===== src/rtl/lfp_mul_rr_arbiter.sv =====
// Round-robin front end sharing one external E4M3 LFP multiplier among NREQ requesters,
// with a single backpressured response slot holding {product, requester id}.
module lfp_mul_rr_arbiter #(
  parameter int NREQ = 4,
  parameter int IDW  = $clog2(NREQ),
  parameter int CNTW = 16
) (
  input  logic              clk,
  input  logic              rst,
  input  logic [NREQ-1:0]   req_valid,
  output logic [NREQ-1:0]   req_ready,
  input  logic [NREQ*8-1:0] req_x1,
  input  logic [NREQ*8-1:0] req_x2,
  output logic [7:0]        mul_x1,
  output logic [7:0]        mul_x2,
  input  logic [8:0]        mul_y,
  output logic              rsp_valid,
  input  logic              rsp_ready,
  output logic [8:0]        rsp_y,
  output logic [IDW-1:0]    rsp_id,
  output logic [CNTW-1:0]   ops_cnt
);

  typedef enum logic {S_EMPTY, S_FULL} state_e;

  state_e          state_q, state_d;
  logic [IDW-1:0]  rr_ptr_q, rr_ptr_d;
  logic [8:0]      rsp_y_q, rsp_y_d;
  logic [IDW-1:0]  rsp_id_q, rsp_id_d;
  logic [CNTW-1:0] ops_cnt_q, ops_cnt_d;

  logic            can_issue;
  logic            gnt_vld;
  logic [IDW-1:0]  gnt_idx;
  int              cand;

  // First valid requester at or after rr_ptr, wrapping modulo NREQ; blocked while in reset
  always_comb begin
    can_issue = (state_q == S_EMPTY) || rsp_ready;
    gnt_vld   = 1'b0;
    gnt_idx   = '0;
    cand      = 0;
    for (int k = 0; k < NREQ; k++) begin
      cand = int'(rr_ptr_q) + k;
      if (cand >= NREQ) cand = cand - NREQ;
      if (!gnt_vld && can_issue && !rst && req_valid[cand]) begin
        gnt_vld = 1'b1;
        gnt_idx = IDW'(cand);
      end
    end
  end

  always_comb begin
    req_ready = '0;
    mul_x1    = 8'h00;
    mul_x2    = 8'h00;
    for (int k = 0; k < NREQ; k++) begin
      if (gnt_vld && (gnt_idx == IDW'(k))) begin
        req_ready[k] = 1'b1;
        mul_x1       = req_x1[8*k +: 8];
        mul_x2       = req_x2[8*k +: 8];
      end
    end
  end

  always_comb begin
    state_d   = state_q;
    rr_ptr_d  = rr_ptr_q;
    rsp_y_d   = rsp_y_q;
    rsp_id_d  = rsp_id_q;
    ops_cnt_d = ops_cnt_q;
    if (gnt_vld) begin
      // A grant refills the slot on the same edge it drains, so no bubble
      state_d   = S_FULL;
      rsp_y_d   = mul_y;
      rsp_id_d  = gnt_idx;
      rr_ptr_d  = (gnt_idx == IDW'(NREQ - 1)) ? '0 : gnt_idx + IDW'(1);
      ops_cnt_d = ops_cnt_q + CNTW'(1);
    end else if ((state_q == S_FULL) && rsp_ready) begin
      state_d = S_EMPTY;
    end
  end

  always_ff @(posedge clk or posedge rst) begin
    if (rst) begin
      state_q   <= S_EMPTY;
      rr_ptr_q  <= '0;
      rsp_y_q   <= 9'h000;
      rsp_id_q  <= '0;
      ops_cnt_q <= '0;
    end else begin
      state_q   <= state_d;
      rr_ptr_q  <= rr_ptr_d;
      rsp_y_q   <= rsp_y_d;
      rsp_id_q  <= rsp_id_d;
      ops_cnt_q <= ops_cnt_d;
    end
  end

  assign rsp_valid = (state_q == S_FULL);
  assign rsp_y     = rsp_y_q;
  assign rsp_id    = rsp_id_q;
  assign ops_cnt   = ops_cnt_q;

endmodule


===== config.mk =====
export PLATFORM = ihp-sg13g2
export DESIGN_NAME = lfp_mul_rr_arbiter
export DESIGN_NICKNAME = d
export VERILOG_FILES = /design/src/rtl/lfp_mul_rr_arbiter.sv
export SDC_FILE = /design/constraint.sdc
export NUM_CORES = 1
export LEC_CHECK = 0
export BUFFER_PORTS_ARGS = -buffer_cell sg13g2_buf_2
export CORE_UTILIZATION = 42
export DETAILED_ROUTE_END_ITERATION = 7
export PLACE_DENSITY = 0.87
export SETUP_SLACK_MARGIN = 0.1
export SKIP_CTS_REPAIR_TIMING = 1
export SLEW_MARGIN = 20
export SYNTH_ARGS = -nofsm -noshare
export SYNTH_HDL_FRONTEND = slang
export SYNTH_SLANG_ARGS = --single-unit

===== constraint.sdc =====
create_clock -name clk -period 1.3 [get_ports clk]
set_clock_uncertainty 0.1 [all_clocks]
set_input_delay 0.065 -clock clk [delete_from_list [all_inputs] [get_ports clk]]
set_output_delay 0.065 -clock clk [all_outputs]
set_load 0.005 [all_outputs]

===== ihp-sg13g2_excerpts/config.mk =====
# Some lines of ihp-sg13g2/config.mk
# The design's config.mk overrides what is set with ?=.
export DONT_USE_CELLS += \
sg13g2_lgcp_1 \
sg13g2_sighold \
sg13g2_slgcp_1 \
sg13g2_dfrbp_2
export CORE_MARGIN ?= 17.5
export PLACE_DENSITY ?= 0.65
export MIN_ROUTING_LAYER    ?= Metal2
export MAX_ROUTING_LAYER    ?= Metal5

===== ihp-sg13g2_excerpts/tech.lef =====
# Some lines of ihp-sg13g2/lef/sg13g2_tech.lef
LAYER Metal2
  TYPE ROUTING ;
  DIRECTION VERTICAL ;
  PITCH 0.48 ;
  WIDTH 0.20 ;
END Metal2
LAYER Metal3
  TYPE ROUTING ;
  DIRECTION HORIZONTAL ;
  PITCH 0.42 ;
  WIDTH 0.20 ;
END Metal3
LAYER Metal4
  TYPE ROUTING ;
  DIRECTION VERTICAL ;
  PITCH 0.48 ;
  WIDTH 0.20 ;
END Metal4
LAYER Metal5
  TYPE ROUTING ;
  DIRECTION HORIZONTAL ;
  PITCH 0.42 ;
  WIDTH 0.20 ;
END Metal5
# Some lines of ihp-sg13g2/lef/sg13g2_stdcell.lef
SITE CoreSite
  CLASS CORE ;
  SIZE 0.48 BY 3.78 ;
END CoreSite

===== ihp-sg13g2_excerpts/setRC.tcl =====
# Some lines of ihp-sg13g2/setRC.tcl
# kohm/um and pF/um, for estimates until the routed wires are extracted.
set_layer_rc -layer Metal2 -resistance 2.53519E-03 -capacitance 1.69121E-04
set_layer_rc -layer Metal3 -resistance 1.54329E-03 -capacitance 1.82832E-04
set_layer_rc -layer Metal4 -resistance 6.31424E-04 -capacitance 1.66454E-04
set_layer_rc -layer Metal5 -resistance 6.84051E-04 -capacitance 8.57431E-05
set_wire_rc -signal -resistance 2.07259E-03 -capacitance 1.73072E-04
set_wire_rc -clock -resistance 2.48603E-03 -capacitance 1.44812E-04

===== ihp-sg13g2_excerpts/cells.lib =====
/* An excerpt, not the whole library; the values are those that the flow read. Cells: for some kinds
   of gate, the type with the most total area after synthesis (run 1). It also covers part of the
   worst setup path after layout (run 1). Some of that path's arcs have their delay table, with only
   the index points near the path's slews and loads. Other cells, attributes and tables are omitted.
   */
/* ihp-sg13g2/lib/sg13g2_stdcell_typ_1p20V_25C.lib */
library (sg13g2_stdcell_typ_1p20V_25C) {
  delay_model : table_lookup;
  capacitive_load_unit (1,pf);
  leakage_power_unit : "1pW";
  time_unit : "1ns";
  voltage_unit : "1V";
  nom_temperature : 25;
  nom_voltage : 1.2;
  operating_conditions (sg13g2_stdcell_typ_1p20V_25C) {
    process : 1;
    temperature : 25;
    voltage : 1.2;
  }
  lu_table_template (TIMING_DELAY_7x7ds1) {
    variable_1 : input_net_transition;
    variable_2 : total_output_net_capacitance;
  }
  cell (sg13g2_and3_1) {
    area : 12.7008;
    cell_leakage_power : 146.662;
    pin (X) {
      direction : "output";
      function : "(A*B*C)";
    }
    pin (A) {
      direction : "input";
      capacitance : 0.00253572;
    }
    pin (B) {
      direction : "input";
      capacitance : 0.00251441;
    }
    pin (C) {
      direction : "input";
      capacitance : 0.00252248;
    }
  }
  cell (sg13g2_buf_1) {
    area : 7.2576;
    pin (X) {
      direction : "output";
      function : "A";
      timing () {
        related_pin : "A";
        timing_sense : positive_unate;
        timing_type : combinational;
        cell_fall (TIMING_DELAY_7x7ds1) {
          index_1 ("0.0186, 0.0966");
          index_2 ("0.001, 0.0234");
          values ( \
            "0.0526983, 0.107891", \
            "0.0854813, 0.142136" \
          );
        }
      }
    }
    pin (A) {
      direction : "input";
      capacitance : 0.00226339;
    }
  }
  cell (sg13g2_buf_4) {
    area : 14.5152;
    pin (X) {
      direction : "output";
      function : "A";
      timing () {
        related_pin : "A";
        timing_sense : positive_unate;
        timing_type : combinational;
        cell_fall (TIMING_DELAY_7x7ds1) {
          index_1 ("0.0966, 0.174");
          index_2 ("0.001, 0.0936");
          values ( \
            "0.0998451, 0.165055", \
            "0.124525, 0.191821" \
          );
        }
      }
    }
    pin (A) {
      direction : "input";
      capacitance : 0.00370215;
    }
  }
  cell (sg13g2_buf_8) {
    area : 23.5872;
    pin (X) {
      direction : "output";
      function : "A";
      timing () {
        related_pin : "A";
        timing_sense : positive_unate;
        timing_type : combinational;
        cell_fall (TIMING_DELAY_7x7ds1) {
          index_1 ("0.0186, 0.0966");
          index_2 ("0.001, 0.1872");
          values ( \
            "0.0630408, 0.128584", \
            "0.100198, 0.166951" \
          );
        }
      }
    }
    pin (A) {
      direction : "input";
      capacitance : 0.00856578;
    }
  }
  cell (sg13g2_dfrbpq_1) {
    area : 48.9888;
    cell_leakage_power : 510.516;
    pin (Q) {
      direction : "output";
      function : "IQ";
    }
    pin (CLK) {
      direction : "input";
      capacitance : 0.00276968;
    }
    pin (D) {
      direction : "input";
      capacitance : 0.00141962;
    }
    pin (RESET_B) {
      direction : "input";
      capacitance : 0.00508666;
    }
    ff (IQ,IQN) {
      clear : "RESET_B'";
      clocked_on : "CLK";
      next_state : "D";
    }
  }
  cell (sg13g2_dfrbpq_2) {
    area : 50.8032;
    pin (Q) {
      direction : "output";
      function : "IQ";
      timing () {
        related_pin : "CLK";
        timing_sense : non_unate;
        timing_type : rising_edge;
        cell_fall (TIMING_DELAY_7x7ds1) {
          index_1 ("0.0186, 0.0966");
          index_2 ("0.001, 0.0468");
          values ( \
            "0.166796, 0.229169", \
            "0.204373, 0.266674" \
          );
        }
      }
    }
    pin (CLK) {
      direction : "input";
      capacitance : 0.00277906;
    }
    pin (D) {
      direction : "input";
      capacitance : 0.00142328;
    }
    pin (RESET_B) {
      direction : "input";
      capacitance : 0.00513072;
    }
    ff (IQ,IQN) {
      clear : "RESET_B'";
      clocked_on : "CLK";
      next_state : "D";
    }
  }
  cell (sg13g2_mux2_1) {
    area : 18.144;
    cell_leakage_power : 246.339;
    pin (X) {
      direction : "output";
      function : "(!S*A0)+(S*A1)";
    }
    pin (A0) {
      direction : "input";
      capacitance : 0.00278055;
    }
    pin (A1) {
      direction : "input";
      capacitance : 0.00288461;
    }
    pin (S) {
      direction : "input";
      capacitance : 0.00505031;
    }
  }
  cell (sg13g2_nand3_1) {
    area : 9.072;
    pin (Y) {
      direction : "output";
      function : "!(A*B*C)";
      timing () {
        related_pin : "B";
        timing_sense : negative_unate;
        timing_type : combinational;
        cell_rise (TIMING_DELAY_7x7ds1) {
          index_1 ("0.0186, 0.0966");
          index_2 ("0.001, 0.0234");
          values ( \
            "0.0295372, 0.0930953", \
            "0.057047, 0.136423" \
          );
        }
      }
    }
    pin (A) {
      direction : "input";
      capacitance : 0.00287977;
    }
    pin (B) {
      direction : "input";
      capacitance : 0.00300949;
    }
    pin (C) {
      direction : "input";
      capacitance : 0.00297917;
    }
  }
  cell (sg13g2_nand4_1) {
    area : 10.8864;
    pin (Y) {
      direction : "output";
      function : "!(A*B*C*D)";
      timing () {
        related_pin : "B";
        timing_sense : negative_unate;
        timing_type : combinational;
        cell_fall (TIMING_DELAY_7x7ds1) {
          index_1 ("0.0186, 0.0966, 0.174");
          index_2 ("0.001, 0.0234");
          values ( \
            "0.0712232, 0.249198", \
            "0.0971045, 0.281225", \
            "0.115536, 0.311595" \
          );
        }
      }
    }
    pin (A) {
      direction : "input";
      capacitance : 0.00287103;
    }
    pin (B) {
      direction : "input";
      capacitance : 0.00301034;
    }
    pin (C) {
      direction : "input";
      capacitance : 0.00302907;
    }
    pin (D) {
      direction : "input";
      capacitance : 0.00299934;
    }
  }
  cell (sg13g2_o21ai_1) {
    area : 9.072;
    cell_leakage_power : 126.64;
    pin (Y) {
      direction : "output";
      function : "!((A1+A2)*B1)";
      timing () {
        related_pin : "A2";
        timing_sense : negative_unate;
        timing_type : combinational;
        cell_rise (TIMING_DELAY_7x7ds1) {
          index_1 ("0.0186, 0.0966, 0.174");
          index_2 ("0.001, 0.0234, 0.039");
          values ( \
            "0.0584838, 0.216364, 0.323736", \
            "0.0878974, 0.251992, 0.359716", \
            "0.108542, 0.286795, 0.394957" \
          );
        }
      }
    }
    pin (A1) {
      direction : "input";
      capacitance : 0.00337155;
    }
    pin (A2) {
      direction : "input";
      capacitance : 0.0033406;
    }
    pin (B1) {
      direction : "input";
      capacitance : 0.00320963;
    }
  }
}

== Word-level counts from Yosys, hierarchy flattened ==
Cells that the tools add are included.
Cells by class
  $add $sub $neg: 9
  magnitude comparators: 8
  equality and inequality tests: 3
  reductions and logical operators: 23
  bitwise operators: 1
  muxes and demuxes: 39
Operators by type and width (number)
  < comparator 32 x 4 -> 1 bit (second input constant): 4
  two-way mux 32 bit: 4
  two-way mux 8 bit: 8
  two-way mux 1 bit: 18
  adder 16 x 1 -> 16 bit (second input constant): 1
  logical AND 1 bit: 16
  subtractor 3 x 3 -> 4 bit (second input constant): 3
  two-way mux 2 bit: 5
  >= comparator 3 bit (second input constant): 3
  binary-select mux 1 bit (select 2 bit): 4
  adder 2 x 2 -> 3 bit (second input constant): 2
  == test 2 bit (second input constant): 2
  logical NOT 1 bit: 4
  subtractor 2 x 3 -> 4 bit (second input constant): 1
  adder 2 x 1 -> 3 bit (second input constant): 1
  >= comparator 2 x 3 -> 1 bit (second input constant): 1
  adder 2 x 1 -> 2 bit (second input constant): 1
  == test 2 x 1 -> 1 bit (second input constant): 1
  logical NOT 2 bit: 1
  nonzero test 2 bit: 1
  logical OR 1 bit: 1
  NOT 1 bit: 1
Storage, ports and cells
  output and inout port bits: 48
  logic and storage cells: 88
  flip-flop bits (word level): 30
  input port bits: 80

== Depth between registers and ports, before layout ==
Gate-level depths: netlist (run 1).
  word-level depth: 28
  gate-level depth with buffers: 8
  depth with buffers taken out: 5

== Worst setup path after synthesis (run 1) ==
OpenSTA, ideal clock, no wires.
  kind: in2reg
  from: in rst
  to: reg rr_ptr_q[1]
  buffers on the path: 1
  arrival: 1.159 ns
  required time: 1.072 ns
  cell stages on the path: 6
  library setup time: 0.128 ns
  slack: -0.087 ns
  cells stage by stage: inv_1 -> nand3_1 -> a21oi_2 -> buf_1 -> a21oi_1 -> o21ai_1
Between the ends
  word-level cells in the longest chain between the ends: 21
  elaborated cells on any way between the ends: 26
  classes of those cells: add/sub: 1; eq/ne: 1; mux: 9; reduce/logical: 15
RTL lines
  start: declaration: RTL line 9  | input logic rst,
  logical NOT 1 bit (no source line) *
  logical AND 1 bit (2 in a row): RTL line 46  | if (!gnt_vld && can_issue && !rst && req_valid[cand]) begin
  two-way mux 1 bit: RTL line 46
  logical NOT 1 bit: RTL line 46
  logical AND 1 bit (3 in a row): RTL line 46
  two-way mux 1 bit: RTL line 46
  logical NOT 1 bit: RTL line 46
  logical AND 1 bit (3 in a row): RTL line 46
  two-way mux 1 bit: RTL line 46
  logical NOT 1 bit: RTL line 46
  logical AND 1 bit (3 in a row): RTL line 46
  two-way mux 2 bit: RTL line 46
  adder 2 x 1 -> 2 bit or == test 2 bit (tied branches): RTL line 77  | rr_ptr_d = (gnt_idx == IDW'(NREQ - 1)) ? '0 : gnt_idx + IDW'(1);
  two-way mux 2 bit: RTL line 77
  end signal: assignment: RTL line 93  | rr_ptr_q <= rr_ptr_d;
  end: declaration: RTL line 27  | logic [IDW-1:0] rr_ptr_q, rr_ptr_d;
Every way passes the cells marked *; elsewhere a longest branch is shown, timed or not.
A chain may end at the register's enable or synchronous reset.

== Final worst setup path (run 1) ==
  from: reg rr_ptr_q[1]
  to: out mul_x2[6]
Between the ends
  word-level cells in the longest chain between the ends: 28
  elaborated cells on any way between the ends: 60
  classes of those cells: add/sub: 7; order compare: 4; eq/ne: 3; mux: 28; reduce/logical: 18
RTL lines
  subtractor 2 x 3 -> 4 bit or >= comparator 2 x 3 -> 1 bit (tied branches): RTL line 45  | if (cand >= NREQ) cand = cand - NREQ;
  two-way mux 32 bit: RTL line 45
  binary-select mux 1 bit (select 2 bit): RTL line 46
  two-way mux 1 bit (not written as such) (2 in a row): RTL line 46
  logical AND 1 bit: RTL line 46
  two-way mux 1 bit: RTL line 46
  logical NOT 1 bit: RTL line 46
  logical AND 1 bit (3 in a row): RTL line 46
  (+5 left out)
  two-way mux 1 bit: RTL line 46
  logical NOT 1 bit: RTL line 46
  logical AND 1 bit (3 in a row): RTL line 46
  two-way mux 2 bit: RTL line 46
  logical NOT 2 bit: RTL line 58  | if (gnt_vld && (gnt_idx == IDW'(k))) begin
  logical AND 1 bit: RTL line 58
  two-way mux 8 bit (3 in a row): RTL line 58
  two-way mux 8 bit *: RTL line 58
  end: declaration: RTL line 15  | output logic [7:0] mul_x2,
Every way passes the cells marked *; elsewhere a longest branch is shown, timed or not. The select of a mux whose other input is x is not followed.

== The excerpt's cells in the synthesized netlist (run 1) ==
Instances and area
  dfrbpq_1: number 30, area 1469.7 um2
  mux2_1: number 25, area 453.6 um2
  and3_1: number 19, area 241.3 um2
  o21ai_1: number 25, area 226.8 um2
  buf_1: number 10, area 72.6 um2
  nand3_1: number 6, area 54.4 um2
  nand4_1: number 5, area 54.4 um2
  buf_8: number 2, area 47.2 um2
  other types (18): number 109, area 1000.9 um2
  all cells: number 231, area 3620.9 um2

== Slew, load and delay along the final worst setup path (run 1) ==
Loads are pin plus wire capacitance. Wire resistance can move a delay away from a plain table lookup.
Launch
  kind: reg2out
  launch clock arrival: 0.2119 ns
Arcs
  dfrbpq_2: timing arc CLK to Q, edges rise to fall, wire delay to the input 0.0000 ns, input transition 0.0368 ns, fanout 6, load capacitance 0.0374 pF, cell delay 0.2246 ns, arrival at the output 0.4366 ns
  buf_8: timing arc A to X, edges fall to fall, wire delay to the input 0.0008 ns, input transition 0.0700 ns, fanout 5, load capacitance 0.0234 pF, cell delay 0.0955 ns, arrival at the output 0.5328 ns
  nand2b_1: timing arc A_N to Y, edges fall to fall, wire delay to the input 0.0001 ns, input transition 0.0256 ns, fanout 1, load capacitance 0.0033 pF, cell delay 0.0755 ns, arrival at the output 0.6084 ns
  nand3_1: timing arc B to Y, edges fall to rise, wire delay to the input 0.0000 ns, input transition 0.0395 ns, fanout 1, load capacitance 0.0042 pF, cell delay 0.0466 ns, arrival at the output 0.6550 ns
  nand4_1: timing arc B to Y, edges rise to fall, wire delay to the input 0.0000 ns, input transition 0.0458 ns, fanout 2, load capacitance 0.0089 pF, cell delay 0.1435 ns, arrival at the output 0.7985 ns
  buf_4: timing arc A to X, edges fall to fall, wire delay to the input 0.0001 ns, input transition 0.1315 ns, fanout 7, load capacitance 0.0403 pF, cell delay 0.1389 ns, arrival at the output 0.9375 ns
  buf_1: timing arc A to X, edges fall to fall, wire delay to the input 0.0002 ns, input transition 0.0470 ns, fanout 1, load capacitance 0.0061 pF, cell delay 0.0773 ns, arrival at the output 1.0150 ns
  o21ai_1: timing arc A2 to Y, edges fall to rise, wire delay to the input 0.0000 ns, input transition 0.0289 ns, fanout 1, load capacitance 0.0068 pF, cell delay 0.1035 ns, arrival at the output 1.1186 ns
  buf_2: timing arc A to X, edges rise to rise, wire delay to the input 0.0001 ns, input transition 0.1010 ns, fanout 1, load capacitance 0.0142 pF, cell delay 0.1154 ns, arrival at the output 1.2341 ns
At the end point
  arrival: 1.2344 ns
  required time: 1.1350 ns
  slack: -0.0994 ns

==> flow_summary.toml, run 1 <==
[run_status]
status = "complete, but fails checks"
violations = "setup timing"

[route]
dr.pass1.iters = 7
viasPerCell = 5.34
drt_iter0_markers = 104
antenna_left = 0
vias = 2223
wl_per_cell_um = 24.6
drcViolationCount = 0
drt_wl_total_um = 10300

[power]
power_frac_clock = 0.158
p_int_mw = 2.40
p_sw_mw = 0.763
pwr-share-comb = 0.332
power_density_nw_per_um2 = 576
seqPwrFrac = 0.511
power.total_mw = 3.16
ir_worst_vdd_uv = 5320
leakage_nw = 225
p_sw_frac = 0.241

[logic_synthesis]
ys_ff_latch = 30
ys_warn_count = 1
syn_area_sq_um = 3620
syn_area_per_cell_sq_um = 15.7
synthCells = 231
syn_nets = 311
synth.distinct_cells = 26
synth-seq-area-share = 0.406

[placed_design]
io_buffers = 127
place.gp.congestion = 0.622
dp_hpwl_um = 8080

[sta]
rsz0062_at_grt = "true"
min_period_ps = 1400
tightest_slew_ps = 257
finalSetupTns_ps = -1320
drv_slew = 0
timing.final.crit_share = 1.08
drv_fanout = 0
whs_ps = 25.0
hold_violations = 0
slew_headroom = 0.897
setup_ws_ps = -99.4
fmax_ghz = 0.715
setup_viol = 19

[die]
core_region_area_sq_um = 8360
die-width_um = 128
dieHeight_um = 128
die-area_sq_um = 16300
num_rows = 24
io_pins = 128
start_util = 0.433
nWellTaps = 0

[finish]
multi_input_area_sq_um = 1840
insertedDiodeCount = 0
final_layout_size_suffix_gt1_frac = 0.421
nFillCells = 412
syn_to_final_growth_pct = 51.4
seqCellArea_sq_um = 1480
final_nets = 493

[setup_path]
end_kind = "output pin"
crit_chain = "buf_8 > nand2b_1 > nand3_1 > nand4_1 > buf_4 > buf_1 > o21ai_1 > buf_2"
slowest_delay_ps = 220
r2r_cells = 5
worstPathRequired_ps = 1130
worstPathArrival_ps = 1230
crit_fanout = 7
cp_slowest_cell = "dfrbpq_2"
startpoint_type = "flop"
crit_type = "reg -> out"

[job]
drv_cap = 0

[clock_tree]
htreeDepth = 3
clock_latency_ps = 210
cts_buffers = 9
clk_pin_slew_worst_paths_ps = 40
cts_tree = "done"
clock-sinks = 30
cts_buffer_depth = 2
root_buffer = "buf_4"

[global_route]
overflow = 0
antenna_found_initial = 0
grt_pass1_vias = 2130
grt_start_max_net_pins = 9
gr-usage-all-layers = 0.0806
grt_pass1_wl_um = 14200

[worst_hold_path]
hold_class = "in -> async"
[worst max-delay path, delay by kind of cell (launching register included)]
kind | cells | cell delay (ps)
compound gates | 1 | 100
buf+inv | 4 | 440
flops | 1 | 220
simple gates | 3 | 270
[metal layers]
| metal | wire [um] | vias to the layer above | global-route usage |
|---|---|---|---|
| Metal1 | - | 1174 | - |
| Metal3 | 5050 | 58 | 0.147 |
| Metal2 | 4920 | 989 | 0.178 |
| Metal5 | 7 | - | 0 |
| Metal4 | 270 | 2 | 0 |
[registers in the layout, indices dropped and copies added (netlist names)]
register and cells:
rr_ptr_q 2, rsp_valid 1, rsp_id 2, rsp_y 9, ops_cnt 16
[power by group through the flow]
stage / Clock, mW / Sequential, mW / Combinational (mW)
finish: 0.498 / 1.61 / 1.05
global route: 0.551 / 1.63 / 1.13
CTS: 0.513 / 1.62 / 0.863
detailed placement: 0 / 1.63 / 0.859
global placement: 0 / 1.62 / 0.838
floorplan: 0 / 1.60 / 0.463
[cell families (layout without fill, tap and decap cells)]
family	count (synthesis)	count (layout)	share of synthesized area
mux	25	25	0.125
compound gates	49	49	0.136
xor+xnor	16	16	0.0641
flops	30	30	0.406
buf+inv	52	237	0.0942
simple gates	59	59	0.174
[stage by stage]
stage / instance area, sq um / utilization / instances / worst slack [ps]
floorplan: 3630 / - / 231 / 36.8
global placement: 4870 / 0.582 / 368 / 97.5
detailed placement: 4870 / 0.582 / 368 / 49.6
CTS: 5030 / 0.602 / 382 / -196
global route: 5480 / 0.656 / 416 / -169
finish: 5480 / 0.656 / 416 / -99.4
[placed cells by master, fill, tap and decap left out, types with 8 or more instances in the layout]
cell type	instances
dlygate4sd3_1	11
xnor2_1	13
inv_1	40
buf_1	31
buf_4	14
a22oi_1	17
o21ai_1	25
mux2_1	25
buf_2	136
nand2_1	8
dfrbpq_1	24
and3_1	18
[cell usage after synthesis (all sizes together)]
cell type | n | area, sq um
a21o | 2 | 25.4
nor2b | 3 | 27.2
inv | 39 | 212
nand2b | 4 | 36.3
xnor2 | 13 | 189
dfrbpq | 30 | 1470
nor3 | 1 | 16.3
or3 | 1 | 12.7
or2 | 1 | 9.07
and4 | 1 | 14.5
nand4 | 5 | 54.4
and3 | 19 | 241
nand2 | 9 | 65.3
nand3 | 6 | 54.4
a22oi | 17 | 184
xor2 | 3 | 43.5
and2 | 3 | 27.2
nor2 | 4 | 29.0
nor4 | 2 | 43.5
a21oi | 5 | 56.2
buf | 13 | 129
o21ai | 25 | 227
mux2 | 25 | 454
[path summary, 6_finish.rpt]
path	start	to	slack [ps]
setup / recovery	rr_ptr_q[1]	mul_x2[6]	-100
hold / removal	rst	rr_ptr_q[0]	30
setup reg to reg	ops_cnt[1]	ops_cnt[15]	50
hold reg to reg	ops_cnt[15]	ops_cnt[15]	180
max in group asynchronous	rst	ops_cnt[4]	610
min in group clk	rsp_ready	ops_cnt[0]	90
[cell type report]
cell class | instances | area share
timing repair buffer | 184 | 0.325
multi-input combinational | 149 | 0.336
inverter | 39 | 0.0390
sequential | 30 | 0.270
clock inverter | 2 | 0.00199
clock buffer | 12 | 0.0278
(Power assumes the default switching activity.)
==> run 2: changes to the inputs <==
Settings changed: CORE_UTILIZATION 42 to 46, PLACE_DENSITY 0.87 to 0.9.
Clock period 1.3 ns to 1.7 ns, I/O delays scaled along.
==> run 2 against run 1 <==
The flow now finishes without violations. Register-to-register slack better by 350 ps. Total power is 29% lower. Die area decreased by 6.4%. Via count is 2.2% lower. Combinational power down 36%. Routed wire length fell by 0.90%. Non-clock buffer count decreased by 21. Sequential share of layout area is 1.5 points higher. Critical path depth did not move. Worst setup slack better by 280 ps. Sequential power is 24% lower. Largest power group unchanged.
==> flow_summary.toml, run 2 (same netlist as run 1, synthesis figures left out) <==
[run_status]
status = "finished clean"

[global_route]
overflow = 0
grt_pass1_wl_um = 14300
antenna_found_initial = 0
gr-usage-all-layers = 0.0843
grt_start_max_net_pins = 9
grt_pass1_vias = 2130

[finish]
nFillCells = 370
largest_reg_flops = 16
multi_input_area_sq_um = 1810
final_area_sq_um = 5150
final_nets = 472
final_cell_mix = "buf_2 (132), inv_1 (41), dfrbpq_1 (30), o21ai_1 (25), mux2_1 (25)"
insertedDiodeCount = 0
syn_to_final_growth_pct = 42.2
seqCellArea_sq_um = 1470
final_layout_size_suffix_gt1_frac = 0.375
final_common_cell = "buf_2"

[route]
drt_iter0_markers = 98
route.metal3.wl_um = 4530
drcViolationCount = 0
metal4_length_um = 241
vias = 2173
dr.pass1.iters = 4
wl_metal2_um = 5390
viasPerCell = 5.54
antenna_left = 0
wl_per_cell_um = 25.9
drt_wl_total_um = 10200

[setup_path]
crit_fanout = 6
worstPathRequired_ps = 1510
worstPathArrival_ps = 1340
crit_type = "reg -> out"
startpoint_type = "flop"
end_kind = "output pin"

[clock_tree]
root_buffer = "buf_4"
cts_buffer_depth = 2
cts_buffers = 9
htreeDepth = 3
clock_latency_ps = 210
clk_pin_slew_worst_paths_ps = 40
clock-sinks = 30
cts_tree = "done"

[placed_design]
placed_area_sq_um = 4800
dp_hpwl_um = 8020
dp_slack_ps = 212
place.gp.congestion = 0.621
io_buffers = 127

[sta]
drv_fanout = 0
drv_slew = 0
slew_headroom = 0.885
min_period_ps = 1520
fmax_ghz = 0.657
finalSetupTns_ps = 0
setup_viol = 0
setup_ws_ps = 178
whs_ps = 61.2
hold_violations = 0
timing.final.crit_share = 0.895
tightest_slew_ps = 288
rsz0062_at_grt = "true"

[power]
ir_worst_vdd_uv = 2510
leakage_nw = 199
power.total_mw = 2.26
power_density_nw_per_um2 = 438

[job]
drv_cap = 0

[die]
io_pins = 128
dieHeight_um = 124
start_util = 0.472
die-area_sq_um = 15300
core_region_area_sq_um = 7680
num_rows = 23
die-width_um = 124
nWellTaps = 0

[worst_hold_path]
hold_class = "in -> reg"
[run 2: critical path, stage by stage, from the launching register on]
cell and delay [ps]:
dfrbpq_1 220, buf_2 130, nand2_1 90, nand3_1 60
nand4_1 140, buf_1 120, buf_1 140, o21ai_1 130
buf_2 110
[run 2: power breakdown]
| part | total (mW) | switching [mW] | internal (mW) |
|---|---|---|---|
| clock | 0.355 | 0.159 | 0.196 |
| combinational | 0.673 | 0.301 | 0.373 |
| sequential | 1.23 | 0.0886 | 1.14 |
| total | 2.26 | 0.548 | 1.71 |
[run 2: worst paths after layout]
| check | start | to | slack [ps] | depth (start not counted) |
|---|---|---|---|---|
| min in group asynchronous | rst | ops_cnt[3] | 120 | 2 |
| max | rr_ptr_q[1] | mul_x1[3] | 180 | 8 |
| max reg2reg | rsp_valid | rsp_y[8] | 400 | 4 |
| min | rst | ops_cnt[0] | 60 | 3 |
| max in group asynchronous | rst | ops_cnt[11] | 1090 | 3 |
| min reg2reg | ops_cnt[15] | ops_cnt[15] | 190 | 1 |
[run 2: through the flow]
step           utilization  cells
2_1_floorplan            -    231
3_3_place_gp         0.625    366
3_5_place_dp         0.625    366
4_1_cts              0.643    377
5_1_grt              0.671    392
6_report             0.671    392
[run 2: metal layers]
metal   share of wire  track usage  up-vias
Metal4          0.024            0        0
Metal2           0.53        0.209      978
Metal3           0.45        0.137       61
Metal1              -            -     1134
Metal5              0            0        -
[run 2: layout make-up]
cell class	instances	area share
clock buffer	9	0.0254
multi-input combinational	149	0.352
timing repair buffer	163	0.294
inverter	39	0.0412
sequential	30	0.285
clock inverter	2	0.00211
==> run 3: changes to the inputs <==
==> constraint.sdc (replaced) <==
create_clock -name clk -period 1.7 [get_ports clk]
set_clock_uncertainty 0.1 [all_clocks]
set_input_delay 0.17 -clock clk [delete_from_list [all_inputs] [get_ports clk]]
set_output_delay 0.17 -clock clk [all_outputs]
set_load 0.005 [all_outputs]
==> run 3 against run 2 <==
Cell area grew 2.3%. Hold slack lost 7.6 ps. Final cell count grew 2.8%. Core utilization grew 1.5 points. Register-to-register slack gained 20 ps. Flip-flop and latch count is the same. Non-clock buffer count grew 11. Die area is the same. Maximum frequency shrank 4.5%. First-iteration DRC count grew 17%. Critical endpoint is now mul_x1[7]. Largest cell class unchanged. Largest power group unchanged.
==> flow_summary.toml, run 3 (same netlist as run 1, synthesis figures left out) <==
[route]
drt_iter0_markers = 115
antenna_left = 0
vias = 2215
viasPerCell = 5.50
drcViolationCount = 0
drt_wl_total_um = 10100
dr.pass1.iters = 4
wl_per_cell_um = 25.2

[power]
ir_worst_vdd_uv = 3870
leakage_nw = 192
power.total_mw = 2.35
power_density_nw_per_um2 = 446

[global_route]
grt_pass1_wl_um = 14300
grt_pass1_vias = 2158
grt_start_max_net_pins = 9
gr-usage-all-layers = 0.0826
overflow = 0
antenna_found_initial = 0

[sta]
rsz0062_at_grt = "true"
fmax_ghz = 0.627
slew_headroom = 0.880
hold_violations = 0
min_period_ps = 1590
setup_viol = 0
tightest_slew_ps = 301
whs_ps = 53.6
drv_fanout = 0
timing.final.crit_share = 0.938
drv_slew = 0

[die]
dieHeight_um = 124
die-area_sq_um = 15300
start_util = 0.472
nWellTaps = 0
core_region_area_sq_um = 7680
num_rows = 23
io_pins = 128
die-width_um = 124

[placed_design]
place.gp.congestion = 0.615
placed_area_sq_um = 4820
io_buffers = 127
dp_hpwl_um = 8150

[clock_tree]
cts_tree = "done"
htreeDepth = 3
clock_latency_ps = 210
cts_buffers = 9
root_buffer = "buf_4"
cts_buffer_depth = 2
clock-sinks = 30
clk_pin_slew_worst_paths_ps = 40

[setup_path]
crit_type = "reg -> out"
startpoint_type = "flop"
end_kind = "output pin"
crit_chain = "buf_1 > buf_1 > a22oi_1 > o21ai_1 > buf_2 > buf_1 > a22oi_1 > o21ai_1 > buf_2"
worstPathArrival_ps = 1320
reg2reg_from = "ops_cnt[1]"
timing.rr.end = "ops_cnt[15]"
cp_slowest_cell = "dfrbpq_2"
slowest_delay_ps = 230
worstPathRequired_ps = 1430
r2r_cells = 5
crit_top_cell = "buf_1"
crit_fanout = 6
rrSetupSlack_ps = 420

[worst_hold_path]
min_path_cells = 2
hold_path.startpoint = "mul_y[3]"
min_to = "rsp_y[3]"
hold_class = "in -> reg"

[job]
drv_cap = 0

[finish]
largest_reg_flops = 16
final_cell_mix = "buf_2 (137), inv_1 (41), dfrbpq_1 (28), buf_1 (28)"
final_area_sq_um = 5270
insertedDiodeCount = 0
final_common_cell = "buf_2"
syn_to_final_growth_pct = 45.4
final_nets = 483
final_layout_size_suffix_gt1_frac = 0.412

[run_status]
status = "finished clean"
-- run 3: cell count changes in the layout (fill, tap and decap cells not counted), moves of 4 or more --
cell,delta
dlygate4sd3_1,-10
buf_1,+7
buf_2,+5
buf_4,+5
buf_8,+4
-- run 3: cell type report --
cell class / count / area (sq um)
Clock inverter: 2 / 10.9
Clock buffer: 9 / 131
Multi-Input combinational cell: 149 / 1830
Inverter: 39 / 212
Timing Repair Buffer: 174 / 1610
Fill cell: 368 / 2410
Sequential cell: 30 / 1470
-- run 3: how the worst max path moves through the flow --
| stage | start | to | slack [ps] |
|---|---|---|---|
| CTS | rr_ptr_q[0] | mul_x1[5] | -10 |
| floorplan | rst | mul_x1[0] | 110 |
| detailed placement | req_valid[0] | mul_x1[5] | 200 |
| global route | rr_ptr_q[1] | mul_x1[7] | 20 |
| finish | rr_ptr_q[1] | mul_x1[7] | 110 |
| global placement | req_valid[0] | mul_x1[0] | 240 |
-- run 3: worst max-delay path: cells and delay by family, from the launching register on --
| family | cells | cell delay, ps |
|---|---|---|
| buffers and inverters | 5 | 540 |
| AO/OA/AOI/OAI | 4 | 350 |
| flip-flops | 1 | 230 |
-- run 3: stage by stage --
stage | cells | setup WS, ps | util | TNS (ps)
6_report | 403 | 106 | 0.686 | 0
5_1_grt | 403 | 22.7 | 0.686 | 0
4_1_cts | 379 | -12.6 | 0.646 | -48.0
3_5_place_dp | 368 | 197 | 0.628 | 0
3_3_place_gp | 368 | 244 | 0.628 | 0
2_1_floorplan | 231 | 105 | - | 0
-- run 3: power by group --
group,switching (mW),internal [mW]
logic,0.325,0.439
registers,0.0913,1.14
clock network,0.157,0.196
-- run 3: routing by layer --
metal | part of all wire | track usage | routed length, um | vias up
Metal5 | 0 | 0 | 0 | -
Metal4 | 0.034 | 0 | 342 | 0
Metal3 | 0.44 | 0.134 | 4460 | 75
Metal2 | 0.53 | 0.206 | 5340 | 985
Metal1 | - | - | - | 1155
